<file path="src/rtl/timer_bcd_converter.sv">
// Sequential binary-to-BCD converter (shift-and-add-3) with leading-zero blank mask.
// One value per valid/ready handshake; the result holds until the next conversion completes.
module timer_bcd_converter #(
   parameter int BIN_W  = 8,
   parameter int DIGITS = 3,
   parameter int LZB_EN = 1
) (
   input  logic                  clk,
   input  logic                  reset,
   input  logic                  in_valid,
   output logic                  in_ready,
   input  logic [BIN_W-1:0]      bin_in,
   output logic                  out_valid,
   output logic [4*DIGITS-1:0]   bcd_out,
   output logic [DIGITS-1:0]     blank_mask
);

   localparam int CNT_W = $clog2(BIN_W + 1);
   localparam int BCD_W = 4 * DIGITS;
   localparam logic [DIGITS-1:0] ONE_HOT0 = DIGITS'(1);
   localparam logic [DIGITS-1:0] RST_MASK = (LZB_EN != 0) ? ~ONE_HOT0 : '0;

   function automatic bit digits_fit(input int d, input int w);
      longint unsigned p10 = 1;
      for (int i = 0; i < d; i++) p10 = p10 * 10;
      return p10 > (64'd1 << w);
   endfunction

   localparam bit DIGITS_OK = digits_fit(DIGITS, BIN_W);

   generate
      if (!DIGITS_OK) begin : g_param_check
         $error("timer_bcd_converter: 10**DIGITS must exceed 2**BIN_W");
      end
   endgenerate

   typedef enum logic {IDLE, SHIFT} state_t;

   state_t              r_state;
   state_t              w_state_nxt;
   logic [BIN_W-1:0]    r_bin;
   logic [BCD_W-1:0]    r_scratch;
   logic [CNT_W-1:0]    r_cnt;
   logic [BCD_W-1:0]    r_bcd;
   logic [DIGITS-1:0]   r_mask;
   logic                r_out_valid;

   logic                w_accept;
   logic                w_last;
   logic [BCD_W-1:0]    w_adj;
   logic [BCD_W-1:0]    w_scratch_nxt;
   logic [DIGITS-1:0]   w_mask_nxt;
   logic                w_zero_above;

   assign w_accept = (r_state == IDLE) && in_valid;
   assign w_last   = (r_state == SHIFT) && (r_cnt == CNT_W'(1));

   // NOTE: every signal written in always_comb gets a default first, so no path can infer a latch.
   always_comb begin
      w_state_nxt = r_state;
      case (r_state)
         IDLE:    if (in_valid) w_state_nxt = SHIFT;
         SHIFT:   if (r_cnt == CNT_W'(1)) w_state_nxt = IDLE;
         default: w_state_nxt = IDLE;
      endcase
   end

   // Nibbles are adjusted independently (no inter-nibble carry); the shift drops the scratch MSB.
   always_comb begin
      w_adj = '0;
      for (int i = 0; i < DIGITS; i++) begin
         w_adj[4*i +: 4] = (r_scratch[4*i +: 4] >= 4'd5) ? r_scratch[4*i +: 4] + 4'd3
                                                          : r_scratch[4*i +: 4];
      end
      w_scratch_nxt = (w_adj << 1) | BCD_W'(r_bin[BIN_W-1]);
   end

   always_comb begin
      w_mask_nxt   = '0;
      w_zero_above = 1'b1;
      for (int i = DIGITS - 1; i >= 1; i--) begin
         w_zero_above  = w_zero_above && (w_scratch_nxt[4*i +: 4] == 4'd0);
         w_mask_nxt[i] = w_zero_above && (LZB_EN != 0);
      end
   end

   // NOTE: sequential state uses non-blocking assignments so every register samples pre-edge values.
   always_ff @(posedge clk) begin
      if (reset) r_state <= IDLE;
      else       r_state <= w_state_nxt;
   end

   always_ff @(posedge clk) begin
      if (reset) begin
         r_bin       <= '0;
         r_scratch   <= '0;
         r_cnt       <= '0;
         r_bcd       <= '0;
         r_mask      <= RST_MASK;
         r_out_valid <= 1'b0;
      end else begin
         r_out_valid <= w_last;
         if (w_accept) begin
            r_bin     <= bin_in;
            r_scratch <= '0;
            r_cnt     <= CNT_W'(BIN_W);
         end else if (r_state == SHIFT) begin
            r_bin     <= r_bin << 1;
            r_scratch <= w_scratch_nxt;
            r_cnt     <= r_cnt - CNT_W'(1);
            if (w_last) begin
               r_bcd  <= w_scratch_nxt;
               r_mask <= w_mask_nxt;
            end
         end
      end
   end

   assign in_ready   = (r_state == IDLE);
   assign out_valid  = r_out_valid;
   assign bcd_out    = r_bcd;
   assign blank_mask = r_mask;

endmodule

</file>
<file path="config.mk">
export PLATFORM = ihp-sg13g2
export DESIGN_NAME = timer_bcd_converter
export DESIGN_NICKNAME = d
export VERILOG_FILES = /design/src/rtl/timer_bcd_converter.sv
export SDC_FILE = /design/constraint.sdc
export NUM_CORES = 1
export LEC_CHECK = 0
export ABC_AREA = 1
export BUFFER_PORTS_ARGS = -buffer_cell sg13g2_buf_2
export CORE_UTILIZATION = 55
export DETAILED_ROUTE_END_ITERATION = 10
export PLACE_DENSITY = 0.87
export RECOVER_POWER = 25
export SLEW_MARGIN = 25
export SYNTH_ARGS = -nofsm -noshare
export SYNTH_HDL_FRONTEND = slang
export SYNTH_SLANG_ARGS = --single-unit
</file>
<file path="constraint.sdc">
create_clock -name clk -period 2.4 [get_ports clk]
set_clock_uncertainty 0.1 [all_clocks]
set_input_delay 0.12 -clock clk [delete_from_list [all_inputs] [get_ports clk]]
set_output_delay 0.12 -clock clk [all_outputs]
set_load 0.02 [all_outputs]
</file>
==> flow_summary.json, run 1 <==
{
  "r2r-start": "r_state",
  "cts_tree": "built",
  "fp.dieH_um": 114,
  "peakVddDrop_mv": 3.76,
  "leakage_nw": 130,
  "wl_per_cell_um": 19.3,
  "rsz0062_at_grt": "no",
  "power_mw": 1.32,
  "drtPass1Iterations": 5,
  "antenna_cells": 0,
  "cts_buffers": 9,
  "period_share": 0.521,
  "rr_worst_depth": 7,
  "clock-sinks": 40,
  "slew_headroom": 0.910,
  "grt_pass1_vias": 1559,
  "tap_cells": 0,
  "vias_per_cell": 5.34,
  "end_kind": "flip-flop",
  "grt_pass1_wl_um": 9070,
  "finalSetupViolations": 0,
  "crit_fanout": 8,
  "synth.distinct_cells": 23,
  "grt_max_degree": 9,
  "p_per_area_nw_per_um2": 324,
  "final_cell_mix": "dfrbpq_1, tiehi, nand2_1",
  "setup.worst_path.class": "reg2reg",
  "post-route-util": 0.690,
  "die_x_um": 114,
  "wl_metal2_um": 3100,
  "min_from": "in_valid",
  "initialDrtViolationCount": 95,
  "worstMarginPinSlew_ns": 0.225,
  "netlist_area_um2": 3390,
  "die-area_um2": 12900,
  "status": "complete, no violations",
  "yosysSeqAreaShare": 0.578,
  "clk_pin_slew_ns": 0.04,
  "io_pins": 28,
  "core-area_um2": 5910,
  "start_util": 0.573,
  "crit_start": "r_state",
  "drcViolationCount": 0,
  "gr-usage-all-layers": 0.0661,
  "cts_buffer_depth": 2,
  "hold_slack_ns": 0.00976,
  "antenna_found_initial": 0,
  "holdPathStages": 3,
  "setup_ws_ns": 1.15,
  "syn_inst": 210,
  "avgSynthCellArea_um2": 16.1,
  "clk_latency_ns": 0.23,
  "drive_above_1_share": 0.100,
  "grt_overflow": 0,
  "max_freq_mhz": 800,
  "drv_cap": 0,
  "port_buffers": 26,
  "hp-class": "in2reg",
  "min_period_ns": 1.25,
  "post-place-ws_ns": 1.17,
  "cts_setup_buffers": 0,
  "ctsHoldBuffers": 5,
  "worst_ep_arrival_time_ns": 1.24,
  "hold_viol_final": 0,
  "area_growth_pct": 20.5,
  "post_cts_resized": 0,
  "required_ns": 2.39,
  "finalMaxSlewViolations": 0,
  "cts.htree.levels": 3,
  "routabilityCongestion": 0.484,
  "clock-root-buffer": "buf_4",
  "ys_seq_elements": 40,
  "num_rows": 20,
  "wl_metal4_um": 153,
  "routed-via-count": 1550,
  "tns_ns": 0,
  "hpwl_um": 4460,
  "ys_warn_count": 1,
  "wl_metal3_um": 2350,
  "drv_fanout": 0,
  "wl_um": 5600,
  "ant_nets": 0,
  "nets": 303,
  "cp-start-kind": "flip-flop"
}
[logic make-up after synthesis]
kind of cell	count (synthesis)	synth area share
AND/OR/NAND/NOR	71	0.165
AO/OA/AOI/OAI	61	0.171
flip-flops	40	0.578
buffers and inverters	32	0.0637
XOR/XNOR	4	0.0171
other	2	0.00428
[metal layers]
metal | share of wire | global-route usage
Metal2 | 0.55 | 0.170
Metal3 | 0.42 | 0.102
Metal4 | 0.027 | 0
Metal5 | 0 | 0
[per-stage QoR]
| step | cells | instance area [µm²] |
|---|---|---|
| 3_3_place_gp | 276 | 3900 |
| 4_1_cts | 290 | 4110 |
| 2_1_floorplan | 249 | 3670 |
| 3_5_place_dp | 276 | 3900 |
| 6_report | 290 | 4080 |
| 5_1_grt | 290 | 4080 |
[final cells by class]
| class | instances | area [µm²] |
|---|---|---|
| inverters | 24 | 140 |
| flip-flops and latches | 40 | 1960 |
| repair buffers | 40 | 357 |
| clock buffers | 9 | 131 |
| multi-input cells | 136 | 1200 |
| tie cells | 41 | 298 |
| fillers | 309 | 1830 |
[flip-flops by register name, indices dropped and copies added (netlist names)]
| register | flops |
|---|---|
| r_state | 1 |
| bcd_out | 12 |
| r_scratch | 12 |
| blank_mask | 2 |
| out_valid | 1 |
| r_cnt | 4 |
| r_bin | 8 |
[final timing paths]
path / to / slack, ns
setup / recovery: bcd_out[9] / 1.15
hold / removal: r_state / 0.01
setup reg to reg: bcd_out[9] / 1.15
hold reg to reg: bcd_out[6] / 0.19
[report_power, final]
group,switching (mW),internal (mW)
logic,0.0611,0.0372
clock network,0.146,0.137
registers,0.0141,0.929
total,0.221,1.10
[cell usage after synthesis]
| library cell | n | share of area |
|---|---|---|
| tielo | 1 | 0.0021 |
| inv_2 | 2 | 0.0043 |
| nand2b_1 | 2 | 0.0054 |
| nand3_1 | 2 | 0.0054 |
| tiehi | 1 | 0.0021 |
| xnor2_1 | 3 | 0.013 |
| o21ai_1 | 29 | 0.078 |
| nor2b_2 | 2 | 0.0075 |
| inv_1 | 21 | 0.034 |
| a221oi_1 | 3 | 0.013 |
| a22oi_1 | 6 | 0.019 |
| buf_8 | 1 | 0.0070 |
| buf_1 | 6 | 0.013 |
| xor2_1 | 1 | 0.0043 |
| nand2_1 | 33 | 0.071 |
| a21oi_1 | 23 | 0.062 |
| nor2_1 | 20 | 0.043 |
| nor2b_1 | 7 | 0.019 |
| inv_4 | 1 | 0.0032 |
| nor3_1 | 2 | 0.0054 |
| buf_2 | 1 | 0.0027 |
| nor2_2 | 3 | 0.0096 |
| dfrbpq_1 | 40 | 0.58 |
[worst max-delay path, cell delays in order, from the launching register on]
cell      delay [ns]
dfrbpq_1        0.26
nand3_1         0.13
nor2b_2         0.12
inv_1           0.09
nor2_2          0.11
inv_4           0.04
buf_1           0.14
o21ai_1         0.13
Note: power is estimated with default switching activity, not from simulation.
==> inputs of run 2 (changes only) <==
--- a/config.mk
+++ b/config.mk
@@ -5,11 +5,11 @@
 export SDC_FILE = /design/constraint.sdc
 export NUM_CORES = 1
 export LEC_CHECK = 0
-export ABC_AREA = 1
+export ABC_AREA = 0
 export BUFFER_PORTS_ARGS = -buffer_cell sg13g2_buf_2
-export CORE_UTILIZATION = 55
+export CORE_UTILIZATION = 52
 export DETAILED_ROUTE_END_ITERATION = 10
-export PLACE_DENSITY = 0.87
+export PLACE_DENSITY = 0.86
 export RECOVER_POWER = 25
 export SLEW_MARGIN = 25
 export SYNTH_ARGS = -nofsm -noshare
==> constraint.sdc (replaced) <==
create_clock -name clk -period 1.1 [get_ports clk]
set_clock_uncertainty 0.1 [all_clocks]
set_input_delay 0.055 -clock clk [delete_from_list [all_inputs] [get_ports clk]]
set_output_delay 0.055 -clock clk [all_outputs]
set_load 0.02 [all_outputs]
==> flow_summary.json, run 2 <==
{
  "status": "complete, no violations",
  "cts_buffer_depth": 2,
  "rrSetupSlack_ns": 0.08,
  "period_share": 0.925,
  "worstMarginPinSlew_ns": 0.196,
  "drtPass1Iterations": 4,
  "synth-simple-area-share": 0.250,
  "ys_top_cells_by_area": "dfrbpq_1, nor3_1, nor2_1",
  "synth_top_area_share": 0.523,
  "grt_pass1_vias": 1739,
  "clk_latency_ns": 0.22,
  "antenna_found_initial": 0,
  "grt_overflow": 0,
  "finalSetupViolations": 0,
  "io_pins": 28,
  "clk_pin_slew_ns": 0.04,
  "final_common_cell": "tiehi",
  "path_delay_family": "simple AND/OR/NAND/NOR gates",
  "gr-usage-all-layers": 0.0637,
  "setup_ws_ns": 0.0825,
  "start_util": 0.533,
  "core-area_um2": 7030,
  "ys_warn_count": 1,
  "die_x_um": 120,
  "routed-via-count": 1671,
  "leakage_nw": 181,
  "crit_chain": "inv_1 -> nand4_1 -> buf_2 -> buf_1 -> nor3_1 -> nor3_1",
  "min_from": "bin_in[7]",
  "wl_um": 6230,
  "slew_headroom": 0.922,
  "netlist_area_um2": 3750,
  "cp_common_cell": "nor3_1",
  "drive_above_1_share": 0.101,
  "post-place-ws_ns": 0.0531,
  "port_buffers": 26,
  "antenna_cells": 0,
  "synth_compound_area_frac": 0.0920,
  "p_per_area_nw_per_um2": 664,
  "cp_slowest_cell": "dfrbpq_2",
  "crit_path_max_incr_delay_ns": 0.20,
  "tns_ns": 0,
  "crit_buf_inv": 3,
  "r2r-start": "r_cnt[1]",
  "synth_comb_area_leader": "simple AND/OR/NAND/NOR gates",
  "synth_mux_area_frac": 0.0436,
  "setup.worst_path.class": "reg2reg",
  "vias_per_cell": 5.27,
  "clock-sinks": 40,
  "wl_per_cell_um": 19.7,
  "yosysSeqAreaShare": 0.523,
  "drcViolationCount": 0,
  "worst_ep_arrival_time_ns": 1.01,
  "min_to": "r_bin[7]",
  "cts.htree.levels": 3,
  "max_freq_mhz": 983,
  "ys_seq_elements": 40,
  "end_kind": "flip-flop",
  "grt_max_degree": 9,
  "nets": 330,
  "rr_endpoint": "bcd_out[11]",
  "power_mw": 2.94,
  "yosysTopAreaCell": "dfrbpq_1",
  "die-area_um2": 14400,
  "synth_xor_xnor_area_share": 0.0194,
  "grt_pass1_wl_um": 10300,
  "drv_fanout": 0,
  "cts_tree": "built",
  "final_cell_mix": "tiehi, nor2_1, dfrbpq_1",
  "rr_worst_depth": 6,
  "routabilityCongestion": 0.455,
  "hold_viol_final": 0,
  "ys.flop_type": "dfrbpq_1",
  "cp-start-kind": "flip-flop",
  "post-synth-top-count-cell": "dfrbpq_1",
  "min_period_ns": 1.02,
  "synth.distinct_cells": 27,
  "required_ns": 1.10,
  "syn_inst": 232,
  "ant_nets": 0,
  "initialDrtViolationCount": 61,
  "hold_slack_ns": 0.0243,
  "tap_cells": 0,
  "drv_cap": 0,
  "synth_common_cells": "dfrbpq_1, nor2_1, nor3_1, nand2_1, a21oi_1",
  "area_growth_pct": 18.2,
  "hpwl_um": 4870,
  "num_rows": 22,
  "avgSynthCellArea_um2": 16.1,
  "finalMaxSlewViolations": 0,
  "peakVddDrop_mv": 4.95,
  "clock-root-buffer": "buf_4",
  "hp-class": "in2reg",
  "rsz0062_at_grt": "no",
  "fp.dieH_um": 120,
  "holdPathStages": 4,
  "crit_fanout": 7,
  "cts_buffers": 9
}
## run 2: cell types whose count changed after synthesis, sizes merged, moves of 9 or more
cell,delta
nor3,+31
nand2,-11
inv,-13
nor2,+16
o21ai,-21
mux2,+9
## run 2: logic make-up after synthesis
family,count (synthesis)
AND/OR/NAND/NOR,113
flip-flops,40
AO/OA/AOI/OAI,36
buffers and inverters,27
multiplexers,9
XOR/XNOR,5
other,2
## run 2: metrics by stage
stage,instance area [µm²],util,instances
after detailed placement,4250,0.606,305
after CTS,4420,0.629,316
final,4430,0.630,317
after floorplan,4030,-,271
after global placement,4250,0.606,305
after global routing,4430,0.630,317
## run 2: repair_timing
| action | in CTS | in global routing |
|---|---|---|
| hold buffers | 2 | 0 |
| endpoints found under the hold margin | 2 | 0 |
| gates resized for setup | 0 | 7 |
| setup endpoints to repair | 0 | 6 |
| setup buffers | 0 | 1 |
## run 2: area by class of cell
cell class,count,area [µm²]
fillers,362,2600
multi-input cells,163,1530
clock buffers,9,131
flip-flops and latches,40,1960
repair buffers,53,443
inverters,11,59.9
tie cells,41,298
## run 2: worst max-delay path by stage
stage | slack (ns) | cells past startpoint | from | endpoint
finish | 0.08 | 6 | r_cnt[1] | bcd_out[11]
global route | 0.007 | 5 | r_cnt[2] | blank_mask[1]
detailed placement | 0.05 | 5 | r_cnt[3] | bcd_out[9]
CTS | 0.04 | 5 | r_cnt[3] | bcd_out[9]
floorplan | 0.17 | 5 | r_cnt[3] | blank_mask[1]
global placement | 0.08 | 6 | r_cnt[3] | bcd_out[7]
## run 2: metal layers
metal	share of wire	wire [µm]	vias up	GRT usage
Metal4	0.014	87	0	0
Metal1	-	-	938	-
Metal2	0.59	3710	716	0.176
Metal5	0	0	-	0
Metal3	0.39	2440	17	0.0899
## run 2: power breakdown
part / switching [mW] / internal (mW)
Clock: 0.308 / 0.300
Sequential: 0.0344 / 2.04
Combinational: 0.152 / 0.111
Total: 0.494 / 2.45
## run 2: worst reg2reg max path, delay by kind of cell (launching register included)
family | cells | stage delay, ns
buffers and inverters | 3 | 0.29
DFF | 1 | 0.20
and+or+nand+nor | 3 | 0.31
==> inputs of run 3 (changes only) <==
--- a/config.mk
+++ b/config.mk
@@ -7,10 +7,9 @@
 export LEC_CHECK = 0
 export ABC_AREA = 0
 export BUFFER_PORTS_ARGS = -buffer_cell sg13g2_buf_2
-export CORE_UTILIZATION = 52
+export CORE_UTILIZATION = 55
 export DETAILED_ROUTE_END_ITERATION = 10
 export PLACE_DENSITY = 0.86
-export RECOVER_POWER = 25
 export SLEW_MARGIN = 25
 export SYNTH_ARGS = -nofsm -noshare
 export SYNTH_HDL_FRONTEND = slang
==> constraint.sdc (replaced) <==
create_clock -name clk -period 1.2 [get_ports clk]
set_clock_uncertainty 0.1 [all_clocks]
set_input_delay 0.06 -clock clk [delete_from_list [all_inputs] [get_ports clk]]
set_output_delay 0.06 -clock clk [all_outputs]
set_load 0.02 [all_outputs]
==> flow_summary.json, run 3 (synthesis gave the netlist of run 2 again) <==
{
  "tns_ns": 0,
  "holdPathStages": 4,
  "min_period_ns": 1.09,
  "rsz0062_at_grt": "no",
  "ant_nets": 0,
  "start_util": 0.575,
  "grt_pass1_vias": 1710,
  "cts_buffers": 9,
  "period_share": 0.906,
  "drtPass1Iterations": 4,
  "routabilityCongestion": 0.467,
  "die_x_um": 118,
  "hp-class": "in2reg",
  "required_ns": 1.21,
  "cts.htree.levels": 3,
  "die-area_um2": 13800,
  "finalMaxSlewViolations": 0,
  "port_buffers": 26,
  "clk_latency_ns": 0.23,
  "clock-sinks": 40,
  "seqCellArea_um2": 1960,
  "wl_metal3_um": 2440,
  "area_growth_pct": 16.9,
  "grt_pass1_wl_um": 10200,
  "initialDrtViolationCount": 106,
  "hold_viol_final": 0,
  "wl_metal2_um": 3450,
  "finalSetupViolations": 0,
  "place_inst": 302,
  "fp.dieH_um": 118,
  "finalInstanceArea_um2": 4380,
  "wl_um": 6050,
  "nets": 325,
  "antenna_cells": 0,
  "status": "complete, no violations",
  "post-route-util": 0.672,
  "final_cell_mix": "dfrbpq_1, tiehi, nor2_1",
  "worstMarginPinSlew_ns": 0.186,
  "peakVddDrop_mv": 7.78,
  "num-fill-cells": 360,
  "setup_ws_ns": 0.113,
  "cts_tree": "built",
  "routed-via-count": 1696,
  "grt_max_degree": 9,
  "drv_cap": 0,
  "num_rows": 21,
  "clock-root-buffer": "buf_4",
  "post-place-ws_ns": 0.143,
  "drive_above_1_share": 0.125,
  "fin_cells": 312,
  "wl_metal4_um": 137,
  "slew_headroom": 0.926,
  "grt_overflow": 0,
  "antenna_found_initial": 0,
  "tap_cells": 0,
  "wl_per_cell_um": 19.4,
  "setup.worst_path.class": "reg2reg",
  "core-area_um2": 6520,
  "worst_ep_arrival_time_ns": 1.10,
  "leakage_nw": 146,
  "vias_per_cell": 5.44,
  "cts_buffer_depth": 2,
  "gr-usage-all-layers": 0.0659,
  "io_pins": 28,
  "drv_fanout": 0,
  "postPlaceCellArea_um2": 4230,
  "end_kind": "flip-flop",
  "multiInputGateArea_um2": 1520,
  "post_cts_resized": 0,
  "max_freq_mhz": 920,
  "clk_pin_slew_ns": 0.04,
  "top_layer": "Metal5",
  "rr_worst_depth": 6,
  "p_per_area_nw_per_um2": 612,
  "drcViolationCount": 0,
  "crit_fanout": 7,
  "cp-start-kind": "flip-flop",
  "hpwl_um": 4650
}
run 3: cell types whose count changed in the layout (fill, tap and decap cells not counted):
cell and delta:
a21o_1 +1, a21o_2 -1, and4_1 +1, and4_2 -1, buf_1 -17, buf_2 +14
buf_4 -1, dfrbpq_1 +2, dfrbpq_2 -2, dlygate4sd3_1 -1, nor3_1 +2, nor3_2 -2
run 3: metrics by stage:
step | hold slack, ns | total power, mW
2_1_floorplan | 0.0794 | 2.09
3_3_place_gp | 0.153 | 2.14
3_5_place_dp | 0.156 | 2.15
4_1_cts | 0.0139 | 2.70
5_1_grt | 0.0137 | 2.79
6_report | 0.0233 | 2.68
run 3: final timing paths:
check	startpoint	to	slack, ns
max	r_cnt[3]	blank_mask[1]	0.11
min	bin_in[2]	r_bin[2]	0.02
max reg2reg	r_cnt[3]	blank_mask[1]	0.11
min reg2reg	bcd_out[0]	bcd_out[0]	0.20
run 3: worst max-delay path: stages (launching register included):
cell      delay (ns)
dfrbpq_1        0.21
nor2_2          0.08
nand4_1         0.14
buf_1           0.16
buf_1           0.13
a21oi_1         0.10
o21ai_1         0.05
run 3: cell type report:
type,count,share of cell area
Clock buffer,9,0.0298
Timing Repair Buffer,48,0.0949
Inverter,11,0.0137
Tie cell,41,0.0679
Sequential cell,40,0.447
Multi-Input combinational cell,163,0.346
run 3: routing by layer:
metal / track usage / up-vias
Metal1: - / 924
Metal2: 0.184 / 720
Metal3: 0.0921 / 48
Metal4: 0 / 4
Metal5: 0 / -
run 3: what timing repair did:
| action | in CTS | in global routing |
|---|---|---|
| hold buffers | 1 | 0 |
| setup buffers | 0 | 0 |
| endpoints found under the setup margin | 0 | 0 |
| hold endpoints to repair | 1 | 0 |
run 3: report_power, final:
part / internal (mW) / switching (mW) / total [mW]
logic: 0.0979 / 0.136 / 0.234
clock network: 0.274 / 0.277 / 0.551
registers: 1.86 / 0.0323 / 1.90
total: 2.24 / 0.445 / 2.68
